===== config.mk =====
export PLATFORM = asap7
export DESIGN_NAME = bmem_arbiter
export DESIGN_NICKNAME = d
export VERILOG_FILES = /design/src/rtl/bmem_arbiter.sv
export SDC_FILE = /design/constraint.sdc
export NUM_CORES = 1
export LEC_CHECK = 0
export BUFFER_PORTS_ARGS = -buffer_cell BUFx2_ASAP7_75t_R
export CORE_AREA = 1 1 16.9 17.1
export CORNER = TC
export CTS_BUF_LIST = BUFx4_ASAP7_75t_R BUFx8_ASAP7_75t_R
export DETAILED_ROUTE_END_ITERATION = 10
export DIE_AREA = 0 0 17.9 18.1
export GPL_TIMING_DRIVEN = 0
export HOLD_SLACK_MARGIN = 5.0
export PLACE_DENSITY = 0.43
export SLEW_MARGIN = 40
export SYNTH_ARGS = -nofsm -noshare
export SYNTH_HDL_FRONTEND = slang
export SYNTH_SLANG_ARGS = --single-unit

===== constraint.sdc =====
# times in ps, capacitances in fF
create_clock -name clk -period 350 [get_ports clk]
set_clock_uncertainty 20 [all_clocks]
set_input_delay 105 -clock clk [delete_from_list [all_inputs] [get_ports clk]]
set_output_delay 105 -clock clk [all_outputs]
set_load 1 [all_outputs]

===== src/rtl/bmem_arbiter.sv =====
// Two-client bmem arbiter: icache reads and dcache reads/writes share one burst memory port.
// Whole transactions are serialized with round-robin on ties; return beats reach only the owner.
module bmem_arbiter #(
  parameter int BURST_LEN = 4
) (
  input  logic        clk,
  input  logic        rst,
  input  logic [31:0] i_bmem_addr,
  input  logic        i_bmem_read,
  output logic        i_bmem_ready,
  output logic [31:0] i_bmem_raddr,
  output logic [63:0] i_bmem_rdata,
  output logic        i_bmem_rvalid,
  input  logic [31:0] d_bmem_addr,
  input  logic        d_bmem_read,
  input  logic        d_bmem_write,
  input  logic [63:0] d_bmem_wdata,
  output logic        d_bmem_ready,
  output logic [31:0] d_bmem_raddr,
  output logic [63:0] d_bmem_rdata,
  output logic        d_bmem_rvalid,
  output logic [31:0] bmem_addr,
  output logic        bmem_read,
  output logic        bmem_write,
  output logic [63:0] bmem_wdata,
  input  logic        bmem_ready,
  input  logic [31:0] bmem_raddr,
  input  logic [63:0] bmem_rdata,
  input  logic        bmem_rvalid
);
  localparam int CW = $clog2(BURST_LEN) + 1;
  localparam logic [CW-1:0] LAST_BEAT = CW'(BURST_LEN - 1);

  typedef enum logic [2:0] {IDLE, GNT_I_RD, GNT_D_RD, GNT_D_WR, WAIT_I, WAIT_D} state_t;

  state_t        state_q, state_d;
  logic          last_gnt_q, last_gnt_d;
  logic [CW-1:0] beat_cnt_q, beat_cnt_d;
  logic          i_req, d_req, pick_d;

  assign i_req  = i_bmem_read;
  assign d_req  = d_bmem_read | d_bmem_write;
  // On a tie the client that did not win the previous grant goes first.
  assign pick_d = d_req & (~i_req | ~last_gnt_q);

  always_comb begin
    state_d    = state_q;
    last_gnt_d = last_gnt_q;
    beat_cnt_d = beat_cnt_q;
    case (state_q)
      IDLE: begin
        if (i_req | d_req) begin
          beat_cnt_d = '0;
          last_gnt_d = pick_d;
          if (!pick_d)          state_d = GNT_I_RD;
          else if (d_bmem_write) state_d = GNT_D_WR;
          else                   state_d = GNT_D_RD;
        end
      end
      GNT_I_RD: begin
        if (bmem_ready) begin
          state_d    = WAIT_I;
          beat_cnt_d = '0;
        end
      end
      GNT_D_RD: begin
        if (bmem_ready) begin
          state_d    = WAIT_D;
          beat_cnt_d = '0;
        end
      end
      GNT_D_WR: begin
        if (d_bmem_write & bmem_ready) begin
          beat_cnt_d = beat_cnt_q + CW'(1);
          if (beat_cnt_q == LAST_BEAT) state_d = IDLE;
        end
      end
      WAIT_I, WAIT_D: begin
        if (bmem_rvalid) begin
          beat_cnt_d = beat_cnt_q + CW'(1);
          if (beat_cnt_q == LAST_BEAT) state_d = IDLE;
        end
      end
      default: state_d = IDLE;
    endcase
  end

  always_ff @(posedge clk) begin
    if (rst) begin
      state_q    <= IDLE;
      last_gnt_q <= 1'b1;
      beat_cnt_q <= '0;
    end else begin
      state_q    <= state_d;
      last_gnt_q <= last_gnt_d;
      beat_cnt_q <= beat_cnt_d;
    end
  end

  // Return data is broadcast; only rvalid carries ownership.
  assign i_bmem_raddr = bmem_raddr;
  assign i_bmem_rdata = bmem_rdata;
  assign d_bmem_raddr = bmem_raddr;
  assign d_bmem_rdata = bmem_rdata;

  always_comb begin
    bmem_addr     = '0;
    bmem_read     = 1'b0;
    bmem_write    = 1'b0;
    bmem_wdata    = '0;
    i_bmem_ready  = 1'b0;
    d_bmem_ready  = 1'b0;
    i_bmem_rvalid = 1'b0;
    d_bmem_rvalid = 1'b0;
    case (state_q)
      GNT_I_RD: begin
        bmem_addr    = i_bmem_addr;
        bmem_read    = i_bmem_read;
        i_bmem_ready = bmem_ready;
      end
      GNT_D_RD: begin
        bmem_addr    = d_bmem_addr;
        bmem_read    = d_bmem_read;
        d_bmem_ready = bmem_ready;
      end
      GNT_D_WR: begin
        bmem_addr    = d_bmem_addr;
        bmem_write   = d_bmem_write;
        bmem_wdata   = d_bmem_wdata;
        d_bmem_ready = bmem_ready;
      end
      WAIT_I:  i_bmem_rvalid = bmem_rvalid;
      WAIT_D:  d_bmem_rvalid = bmem_rvalid;
      default: ;
    endcase
  end
endmodule


## Word-level counts from Yosys, hierarchy flattened

Cells that the tools add are included.

| operators by class | value |
|---|---|
| $add $sub $neg | 1 |
| bitwise logic cells | 7 |
| mux-type cells | 22 |
| eq/ne operators | 12 |
| reduce and logical (&&, ||, !) cells | 8 |

Operators with widths:

| cell | count |
|---|---|
| 64-bit two-way mux | 1 |
| 32-bit one-hot mux with 2 select lines | 1 |
| 3-bit two-way mux | 10 |
| 3-bit one-hot mux with 5 select lines | 1 |
| 3-bit one-hot mux with 4 select lines | 1 |
| 2-bit inequality test, second input constant | 5 |
| 5-bit AND reduction | 2 |
| 3-bit by 2-bit equality test with 1-bit output, second input constant | 3 |
| 3-bit equality test, second input constant | 2 |
| 1-bit two-way mux | 6 |
| 2-bit OR reduction | 3 |
| 4-bit nonzero test | 1 |
| 3-bit by 1-bit adder with 3-bit output, second input constant | 1 |
| 3-bit by 1-bit equality test with 1-bit output, second input constant | 1 |
| 3-bit zero test | 1 |
| 1-bit bitwise OR | 3 |
| 1-bit bitwise AND | 2 |
| 2-bit two-way mux | 1 |
| 2-bit by 1-bit inequality test with 1-bit output, second input constant | 1 |
| 1-bit inverter | 2 |
| 1-bit one-hot mux with 2 select lines | 1 |
| 2-bit AND reduction | 1 |

| word-level totals | value |
|---|---|
| bits in registers | 7 |
| word-level logic and storage cells | 53 |
| output and inout port bits | 294 |
| bits of input ports | 231 |

## Longest topological paths before layout

Gate-level depths: netlist of the first run.

| depth | value |
|---|---|
| depth in word-level cells | 6 |
| depth in mapped cells | 7 |
| depth with buffers taken out | 5 |

## Worst setup path before layout of the first run

No wires, ideal clock.

| timing | value |
|---|---|
| path kind | flip-flop to output port |
| start | reg state_q[1] |
| end | out bmem_addr[22] |
| data required time | 225.0 ps |
| slack | 30.6 ps |
| buffers on the path | 2 |
| arrival time | 194.4 ps |
| stages on the path, launching flop included | 5 |
| path through | DFFHQNx1 BUFx5 AND3x1 BUFx2 AO32x1 |

| between the ends | value |
|---|---|
| longest elaborated chain between the ends | 3 |
| elaborated cells between the ends (all ways) | 5 |
| those cells by class | 3 x eq/ne; 1 x mux; 1 x reduce/logical |

RTL lines:

| element | RTL line | text |
|---|---|---|
| start: declaration | 36 | `state_t state_q, state_d;` |
| start signal: assignment | 94 | `state_q <= state_d;` |
| 3-bit by 2-bit equality test with 1-bit output | 115 | `case (state_q)` |
| 2-bit OR reduction (no source line) | -- |  |
| 32-bit one-hot mux with 2 select lines (*) | 115 |  |
| end: declaration | 22 | `output logic [31:0] bmem_addr,` |

Every way passes the cells marked *; elsewhere a longest branch is shown, timed or not.

## Worst setup path after layout of the first run

| timing | value |
|---|---|
| start | reg state_q[2] |
| end | out bmem_addr[21] |

Same word-level chain as after synthesis.

==> flow_summary_export.csv, run 1 <==
group,metric,value,unit
status,status,"finished with violations",
status,violations,"setup timing",
critical_path,cpLargestDelayFamily,"flip-flops",
floorplanning,die_w,17.9,um
route,routed_wl,2030,um
global_route,gr-usage-m2,11.2,%
timing,max_freq,2680,MHz
global_route,top_usage_layer,"M3",
clocking,clock-root-buffer,"BUFx4",
pwr,power.total,589,uW
yosys,synth-warning-count,1,
timing,rsz0062_at_grt,"true",
critical_path,crit_buf_inv,3,
floorplanning,pin_count,525,
critical_path,crit_type,"flop to output port",
cells_and_area,fin_area,73.1,um^2
placed_design,hpwl,1840,um
floorplanning,initial_core_util,13.5,%
clocking,cts.path.max_buffers,2,
route,wl_m3,822,um
yosys,synth-compound-area-share,16.6,%
yosys,synth.cell_area,34.0,um^2
yosys,syn_avg_cell_area,0.0876,um^2
clocking,cts_tree,"done",
clocking,htreeDepth,1,
global_route,grt_pass1_wl,2790,um
timing,max_slew.worst_pin.slew,51.3,ps
clocking,cts_buffers,3,
critical_path,path_common_cell,"BUFx6f",
yosys,synth_nets,619,
yosys,syn_inst,388,
cells_and_area,final_cell_mix,"551 x BUFx2, 89 x BUFx3, 75 x AND3x1",
clocking,path_clk_slew,13,ps
clocking,insertion_delay,46,ps
timing,fin_crit_sh,107,%
clocking,holdBufCountCts,0,
global_route,gr-usage-m4,5.83,%
route,drt_iter0_drc,50,
route,ant_nets,0,
cells_and_area,nets,1063,
yosys,synth_fa_ha_area_share,0,%
critical_path,cp.arrival,249,ps
yosys,synth_comb_area_leader,"buffers and inverters",
critical_path,max_stage_delay,70,ps
global_route,grt_max_degree,11,
timing,finalHoldViolCount,0,
timing,maxSlewHeadroom,84.0,%
route,dr.pass1.iters,4,
critical_path,worstPathMaxFanout,5,
floorplanning,die_y,18.1,um
critical_path,crit_chain,"BUFx6f, AND3x4, BUFx6f, AO32x1, BUFx3",
global_route,overflow,0,
placed_design,placedCellCount,933,
pwr,p_per_area,8060,nW/um^2
cells_and_area,n_antenna_cell,0,
cells_and_area,stdcell_count,949,
route,via_per_inst,5.55,
route,drcViolationCount,0,
cells_and_area,final_common_cell,"BUFx2",
cells_and_area,area_growth,115,%
yosys,synthXorXnorAreaFrac,0.515,%
clocking,cts_sinks,7,
timing,period_needed,374,ps
floorplanning,dieArea,324,um^2
global_route,grt_pass1_vias,5103,
critical_path,critPathRequiredTime,225,ps
cells_and_area,final_layout_size_suffix_gt1_share,82.6,%
route,routed-wl-m4,405,um
critical_path,cpMaxStageDelayCell,"DFFHQNx2",
pwr,vdd_drop_max,2560,uV
route,route.vias.total,5263,
placed_design,place_congestion,0.569,
timing,timing.hold.ws,45.1,ps
job,drv_cap,0,
global_route,use_m3,12.6,%
yosys,ys_seq_area_share,6.00,%
pwr,power.leakage,77.7,nW
route,wl_m2,597,um
timing,fin_ws,-23.6,ps
timing,setup_tns,-1377,ps
global_route,grtUsageTotal,6.69,%
yosys,synthDistinctLibCells,27,
placed_design,place_area,68.6,um^2
yosys,yosys.area_share.simple,27.4,%
critical_path,startpoint_type,"flop",
critical_path,worstSetupEndpointType,"output port",
placed_design,io_buffers,427,
timing,setup_viol,94,
cells_and_area,fillers,1257,
floorplanning,core,252,um^2
route,post_drt_wl_per_cell,2.14,um
yosys,ys_seq_elements,7,
timing,drv_slew,0,
worst_hold_path,worstHoldPathType,"flop to flop",
floorplanning,rows,59,
[sequential cells by signal, indices dropped and copies added, names as in the netlist]
| name | count |
|---|---|
| state_q | 3 |
| last_gnt_q | 1 |
| beat_cnt_q | 3 |
[metrics by stage]
| step | utilization (%) | worst slack (ps) |
|---|---|---|
| 2_1_floorplan | - | 30.6 |
| 3_3_place_gp | 27.2 | -11.9 |
| 3_5_place_dp | 27.2 | -13.1 |
| 4_1_cts | 28.2 | -24.2 |
| 5_1_grt | 29.0 | -29.5 |
| 6_report | 29.0 | -23.6 |
[worst register-to-register path, stage by stage (launching register included)]
cell,delay [ps]
DFFHQNx2,67
BUFx6f,24
BUFx3,19
INVx4,10
OR4x1,43
AND3x1,21
BUFx6f,21
NAND3x1,16
AO32x2,29
[cell type report]
class | instances | area (um^2) | area share [%]
Timing Repair Buffer | 438 | 33.3 | 45.5
Buffer | 221 | 18.0 | 24.6
Multi-Input combinational cell | 153 | 15.4 | 21.1
Tap cell | 118 | 3.44 | 4.71
Sequential cell | 7 | 2.06 | 2.81
Inverter | 8 | 0.467 | 0.638
Clock buffer | 4 | 0.408 | 0.558
[cells in the mapped netlist, drive strengths merged]
cell type | instances | area share (%)
NOR2 | 3 | 0.77
INV | 8 | 1.2
DFFHQN | 7 | 6.0
XNOR2 | 1 | 0.51
OAI21 | 2 | 0.69
NAND3 | 3 | 1.8
OR4 | 2 | 0.60
BUF | 221 | 48
AO21 | 8 | 2.2
OA21 | 3 | 0.90
NAND2 | 5 | 1.3
AND2 | 3 | 0.77
AO32 | 35 | 12
OR3 | 4 | 1.1
AND4 | 4 | 1.2
AND5 | 1 | 0.34
AOI21 | 2 | 0.69
AND3 | 76 | 20
[path summary, 6_finish.rpt]
path | slack, ps | start | end | cells after the start
worst max-delay path | -24 | state_q[2] | bmem_addr[21] | 5
worst max register to register | 69 | state_q[2] | beat_cnt_q[1] | 8
worst min-delay path | 45 | last_gnt_q | last_gnt_q | 2
worst min register to register | 45 | last_gnt_q | last_gnt_q | 2
[timing repair]
action                     4_1_cts  5_1_grt
resized for setup               65       70
pin swaps                        4        3
cloned                           2        3
hold endpoints to repair         0        0
setup endpoints to repair      101      100
setup buffers                    6        1
[routing by layer]
metal,vias up,part of all wire [%]
M1,2039,-
M4,226,20
M7,-,0
M3,608,40
M6,0,0
M2,2390,29
M5,0,10
[cells by family after synthesis]
group,count (synthesis)
simple gates,101
xor+xnor,1
flops,7
compound gates,50
buf+inv,229
[where the power goes]
group,internal (mW),leakage (nW),total [mW],switching (mW)
logic,0.296,75.6,0.520,0.224
registers,0.0347,1.61,0.0406,0.00586
clock network,0.0203,0.477,0.0291,0.00882
Note: power is estimated with default switching activity, not from simulation.
==> inputs of run 2 (changes only) <==
- clock period: 350 -> 387 ps (I/O delays scaled with it)
==> run 2 against run 1 <==
Against the previous run:
- die area is the same
- design area shrank 0.92%
- flip-flop and latch count is the same
- power shrank 12%
- the flow now finishes without violations
- routed wire length shrank 0.69%
- non-clock buffer count shrank 1
- combinational power shrank 12%
==> flow_summary_export.csv, run 2 (synthesis gave the netlist of run 1 again) <==
group,metric,value,unit
status,status,"complete, no violations",
route,routed_wl,2020,um
timing,setup_tns,0,ps
floorplanning,initial_core_util,13.5,%
timing,fin_crit_sh,99.5,%
critical_path,critPathRequiredTime,251,ps
cells_and_area,reg_top3,"beat_cnt_q (3), state_q (3), last_gnt_q (1)",
cells_and_area,area_growth,113,%
pwr,power.leakage,75.6,nW
floorplanning,core,252,um^2
global_route,overflow,0,
floorplanning,die_w,17.9,um
global_route,grt_pass1_vias,5097,
placed_design,place_congestion,0.569,
critical_path,startpoint_type,"flop",
floorplanning,pin_count,525,
cells_and_area,final_cell_mix,"577 x BUFx2, 75 x AND3x1, 64 x BUFx3",
route,dr.pass1.iters,4,
route,drt_iter0_drc,60,
cells_and_area,nets,1062,
global_route,grt_pass1_wl,2770,um
timing,max_slew.worst_pin.slew,51.5,ps
clocking,insertion_delay,46,ps
pwr,p_per_area,7170,nW/um^2
floorplanning,dieArea,324,um^2
timing,maxSlewHeadroom,83.9,%
placed_design,io_buffers,427,
floorplanning,die_y,18.1,um
critical_path,crit_type,"flop to output port",
cells_and_area,fin_util,28.7,%
route,route.vias.total,5208,
route,ant_nets,0,
route,post_drt_wl_per_cell,2.13,um
critical_path,worstSetupEndpointType,"output port",
global_route,grt_max_degree,11,
placed_design,dp_slack,12.8,ps
timing,max_freq,2600,MHz
global_route,grtUsageTotal,6.65,%
route,via_per_inst,5.49,
critical_path,worstPathMaxFanout,5,
cells_and_area,fillers,1261,
clocking,cts_tree,"done",
pwr,vdd_drop_max,2080,uV
clocking,cts.path.max_buffers,2,
floorplanning,rows,59,
placed_design,hpwl,1840,um
clocking,clock-root-buffer,"BUFx4",
worst_hold_path,worstHoldPathType,"flop to flop",
cells_and_area,register_area,2.06,um^2
timing,drv_slew,0,
job,drv_cap,0,
timing,setup_viol,0,
timing,rsz0062_at_grt,"true",
clocking,path_clk_slew,13,ps
clocking,holdBufCountCts,0,
cells_and_area,final_common_cell,"BUFx2",
clocking,htreeDepth,1,
cells_and_area,multi_input_area,15.4,um^2
timing,fin_ws,1.79,ps
timing,period_needed,385,ps
route,drcViolationCount,0,
cells_and_area,n_antenna_cell,0,
clocking,cts_buffers,3,
clocking,cts_sinks,7,
cells_and_area,final_layout_size_suffix_gt1_share,82.5,%
timing,finalHoldViolCount,0,
critical_path,cp.arrival,249,ps
==> run 2: cell types whose count changed in the layout (fill, tap and decap cells not counted), sizes merged <==
cell / change
BUF: -1
==> run 2: cell type report <==
| type | instances | share of cell area [%] |
|---|---|---|
| Tap cell | 118 | 4.75 |
| Sequential cell | 7 | 2.84 |
| Clock buffer | 4 | 0.563 |
| Inverter | 8 | 0.604 |
| Timing Repair Buffer | 437 | 45.4 |
| Multi-Input combinational cell | 153 | 21.3 |
| Buffer | 221 | 24.6 |
==> run 2: worst max-delay path, stage by stage (launching register included) <==
cell      delay [ps]
DFFHQNx2          69
BUFx6f            26
AND3x4            31
BUFx6f            21
AO32x1            34
BUFx3             21
==> run 2: path summary, 6_finish.rpt <==
path,cells after the start,endpoint,slack (ps),startpoint
setup / recovery,5,bmem_addr[21],2,state_q[2]
hold / removal,2,last_gnt_q,45,last_gnt_q
setup reg to reg,8,beat_cnt_q[1],105,state_q[2]
hold reg to reg,2,last_gnt_q,45,last_gnt_q
==> run 2: report_power, final <==
group	internal (mW)	switching [mW]	leakage (nW)
logic	0.257	0.200	73.5
registers	0.0314	0.00519	1.61
clock network	0.0183	0.00788	0.477
total	0.307	0.213	75.6
==> run 2: timing repair <==
| action | 4_1_cts | 5_1_grt |
|---|---|---|
| setup buffers | 5 | 2 |
| gates resized for setup | 35 | 68 |
| pin swaps | 0 | 9 |
| setup endpoints to repair | 83 | 74 |
| cloned | 0 | 4 |
==> run 2: metal layers <==
layer	global-route usage (%)	share of wire [%]	routed length (um)
M4	5.83	20	404
M7	0	0	0
M2	11.1	29	588
M6	0	0	0
M5	3.56	10	206
M3	12.5	41	819
==> run 2: per-stage QoR <==
| step | hold slack [ps] | cells | total power [mW] | instance area [um^2] |
|---|---|---|---|---|
| floorplan | 43.1 | 388 | 0.281 | 34.0 |
| global placement | 45.1 | 933 | 0.434 | 68.6 |
| finish | 45.1 | 948 | 0.520 | 72.4 |
| global route | 48.0 | 948 | 0.544 | 72.4 |
| detailed placement | 45.0 | 933 | 0.430 | 68.6 |
| CTS | 45.5 | 942 | 0.485 | 70.3 |
==> inputs of run 3 (changes only) <==
- CTS_BUF_LIST: BUFx4_ASAP7_75t_R BUFx8_ASAP7_75t_R -> BUFx8_ASAP7_75t_R
- GPL_TIMING_DRIVEN: 0 -> default
==> run 3 against run 2 <==
Against the previous run:
- combinational power fell by 36%
- critical path depth decreased by 1
- flip-flop and latch count unchanged
- clock power grew 36%
==> flow_summary_export.csv, run 3 (synthesis gave the netlist of run 1 again) <==
group,metric,value,unit
route,wl_m3,440,um
critical_path,reg2reg_to,"beat_cnt_q[2]",
floorplanning,die_y,18.1,um
timing,fin_crit_sh,96.7,%
placed_design,placedCellCount,529,
pwr,vdd_drop_max,1530,uV
clocking,cts.path.max_buffers,2,
clocking,holdBufCountCts,0,
cells_and_area,stdcell_count,533,
clocking,insertion_delay,42,ps
pwr,p_per_area,9170,nW/um^2
route,post_drt_wl_per_cell,2.42,um
timing,max_slew.worst_pin.slew,119,ps
clocking,clock-root-buffer,"BUFx8",
cells_and_area,final_layout_size_suffix_gt1_share,64.3,%
timing,max_freq,2670,MHz
route,wl_m2,367,um
placed_design,dp_slack,35.7,ps
timing,setup_tns,0,ps
timing,drv_slew,0,
clocking,cts_sinks,7,
global_route,grt_pass1_wl,1800,um
global_route,grtUsageTotal,4.36,%
critical_path,startpoint,"state_q[0]",
critical_path,worstSetupPathDepth,4,
clocking,htreeDepth,1,
route,ant_nets,0,
clocking,cts_tree,"done",
timing,rsz0062_at_grt,"false",
floorplanning,core,252,um^2
cells_and_area,reg_top3,"beat_cnt_q (3), state_q (3), last_gnt_q (1)",
global_route,grt_pass1_vias,3271,
floorplanning,initial_core_util,13.5,%
global_route,overflow,0,
route,drcViolationCount,0,
critical_path,max_stage_delay,55,ps
route,drt_iter0_drc,87,
critical_path,r2r_start,"state_q[2]",
critical_path,cpLargestDelayFamily,"buffers and inverters",
job,drv_cap,0,
route,routed_wl,1290,um
pwr,power.leakage,38.9,nW
route,route.vias.total,3409,
cells_and_area,nets,647,
timing,timing.hold.ws,45.2,ps
global_route,grt_max_degree,70,
timing,finalHoldViolCount,0,
critical_path,cp.arrival,238,ps
route,via_per_inst,6.40,
cells_and_area,area_growth,17.1,%
timing,setup_viol,0,
clocking,cts_buffers,3,
clocking,path_clk_slew,10,ps
floorplanning,pin_count,525,
critical_path,ff2ff_path_depth,6,
placed_design,hpwl,1090,um
worst_hold_path,worstHoldPathType,"flop to flop",
critical_path,critPathRequiredTime,251,ps
status,status,"complete, no violations",
cells_and_area,final_common_cell,"BUFx2",
placed_design,io_buffers,236,
timing,fin_ws,12.9,ps
timing,period_needed,374,ps
critical_path,crit_end,"bmem_wdata[8]",
cells_and_area,n_antenna_cell,0,
clocking,postCtsSetupRepairBufs,0,
clocking,cts-resized-gates,0,
cells_and_area,final_cell_mix,"236 x BUFx2, 76 x AND3x1, 32 x AO32x1",
critical_path,crit_chain,"INVx2, BUFx10, AND3x1, BUFx2",
timing,maxSlewHeadroom,62.9,%
floorplanning,dieArea,324,um^2
placed_design,place_congestion,0.554,
pwr,power.total,365,uW
critical_path,r2r_slack,87,ps
critical_path,worstSetupEndpointType,"output port",
route,routed-wl-m4,253,um
critical_path,cpMaxStageDelayCell,"DFFHQNx1",
floorplanning,die_w,17.9,um
critical_path,crit_type,"flop to output port",
critical_path,startpoint_type,"flop",
critical_path,crit_buf_inv,3,
route,dr.pass1.iters,4,
floorplanning,rows,59,
critical_path,worstPathMaxFanout,69,
[run 3: worst min path at each step]
stage                          start         end  slack [ps]  depth (start not counted)
after floorplan           last_gnt_q  last_gnt_q          43                          2
after global placement    last_gnt_q  last_gnt_q          45                          2
after detailed placement  last_gnt_q  last_gnt_q          46                          2
after CTS                 last_gnt_q  last_gnt_q          46                          2
after global routing      last_gnt_q  last_gnt_q          47                          2
final                     last_gnt_q  last_gnt_q          45                          2
[run 3: stage by stage]
stage / util (%) / cell area [um^2]
4_1_cts: 15.8 / 39.8
5_1_grt: 15.8 / 39.8
3_3_place_gp: 15.6 / 39.2
6_report: 15.8 / 39.8
2_1_floorplan: - / 34.0
3_5_place_dp: 15.6 / 39.2
[run 3: layout make-up]
type	count	area (um^2)
timing repair buffer	244	18.2
tap	118	3.44
clock inverter	1	0.0437
inverter	8	0.408
sequential	7	2.04
clock buffer	3	0.525
multi-input combinational	152	15.2
fill	1040	212
[run 3: report_power, final]
group | total (mW) | internal (mW) | leakage [nW] | switching [mW]
clock | 0.0357 | 0.0266 | 0.742 | 0.00917
combinational | 0.293 | 0.139 | 36.6 | 0.154
sequential | 0.0362 | 0.0314 | 1.55 | 0.00482
total | 0.365 | 0.197 | 38.9 | 0.168
[run 3: worst register-to-register path, stage delays in order (launching register included)]
cell	delay (ps)
DFFHQNx1	60
BUFx6f	34
INVx2	30
OR4x1	45
AND3x1	42
NAND3x1	27
AO32x2	30
[run 3: routing by layer]
| layer | vias to the layer above | track usage [%] | part of all wire, % |
|---|---|---|---|
| M5 | 110 | 3.56 | 14 |
| M6 | 8 | 1.90 | 3.9 |
| M3 | 330 | 6.86 | 34 |
| M4 | 274 | 3.49 | 20 |
| M7 | - | 0 | 0 |
| M1 | 1204 | - | - |
| M2 | 1483 | 7.00 | 28 |
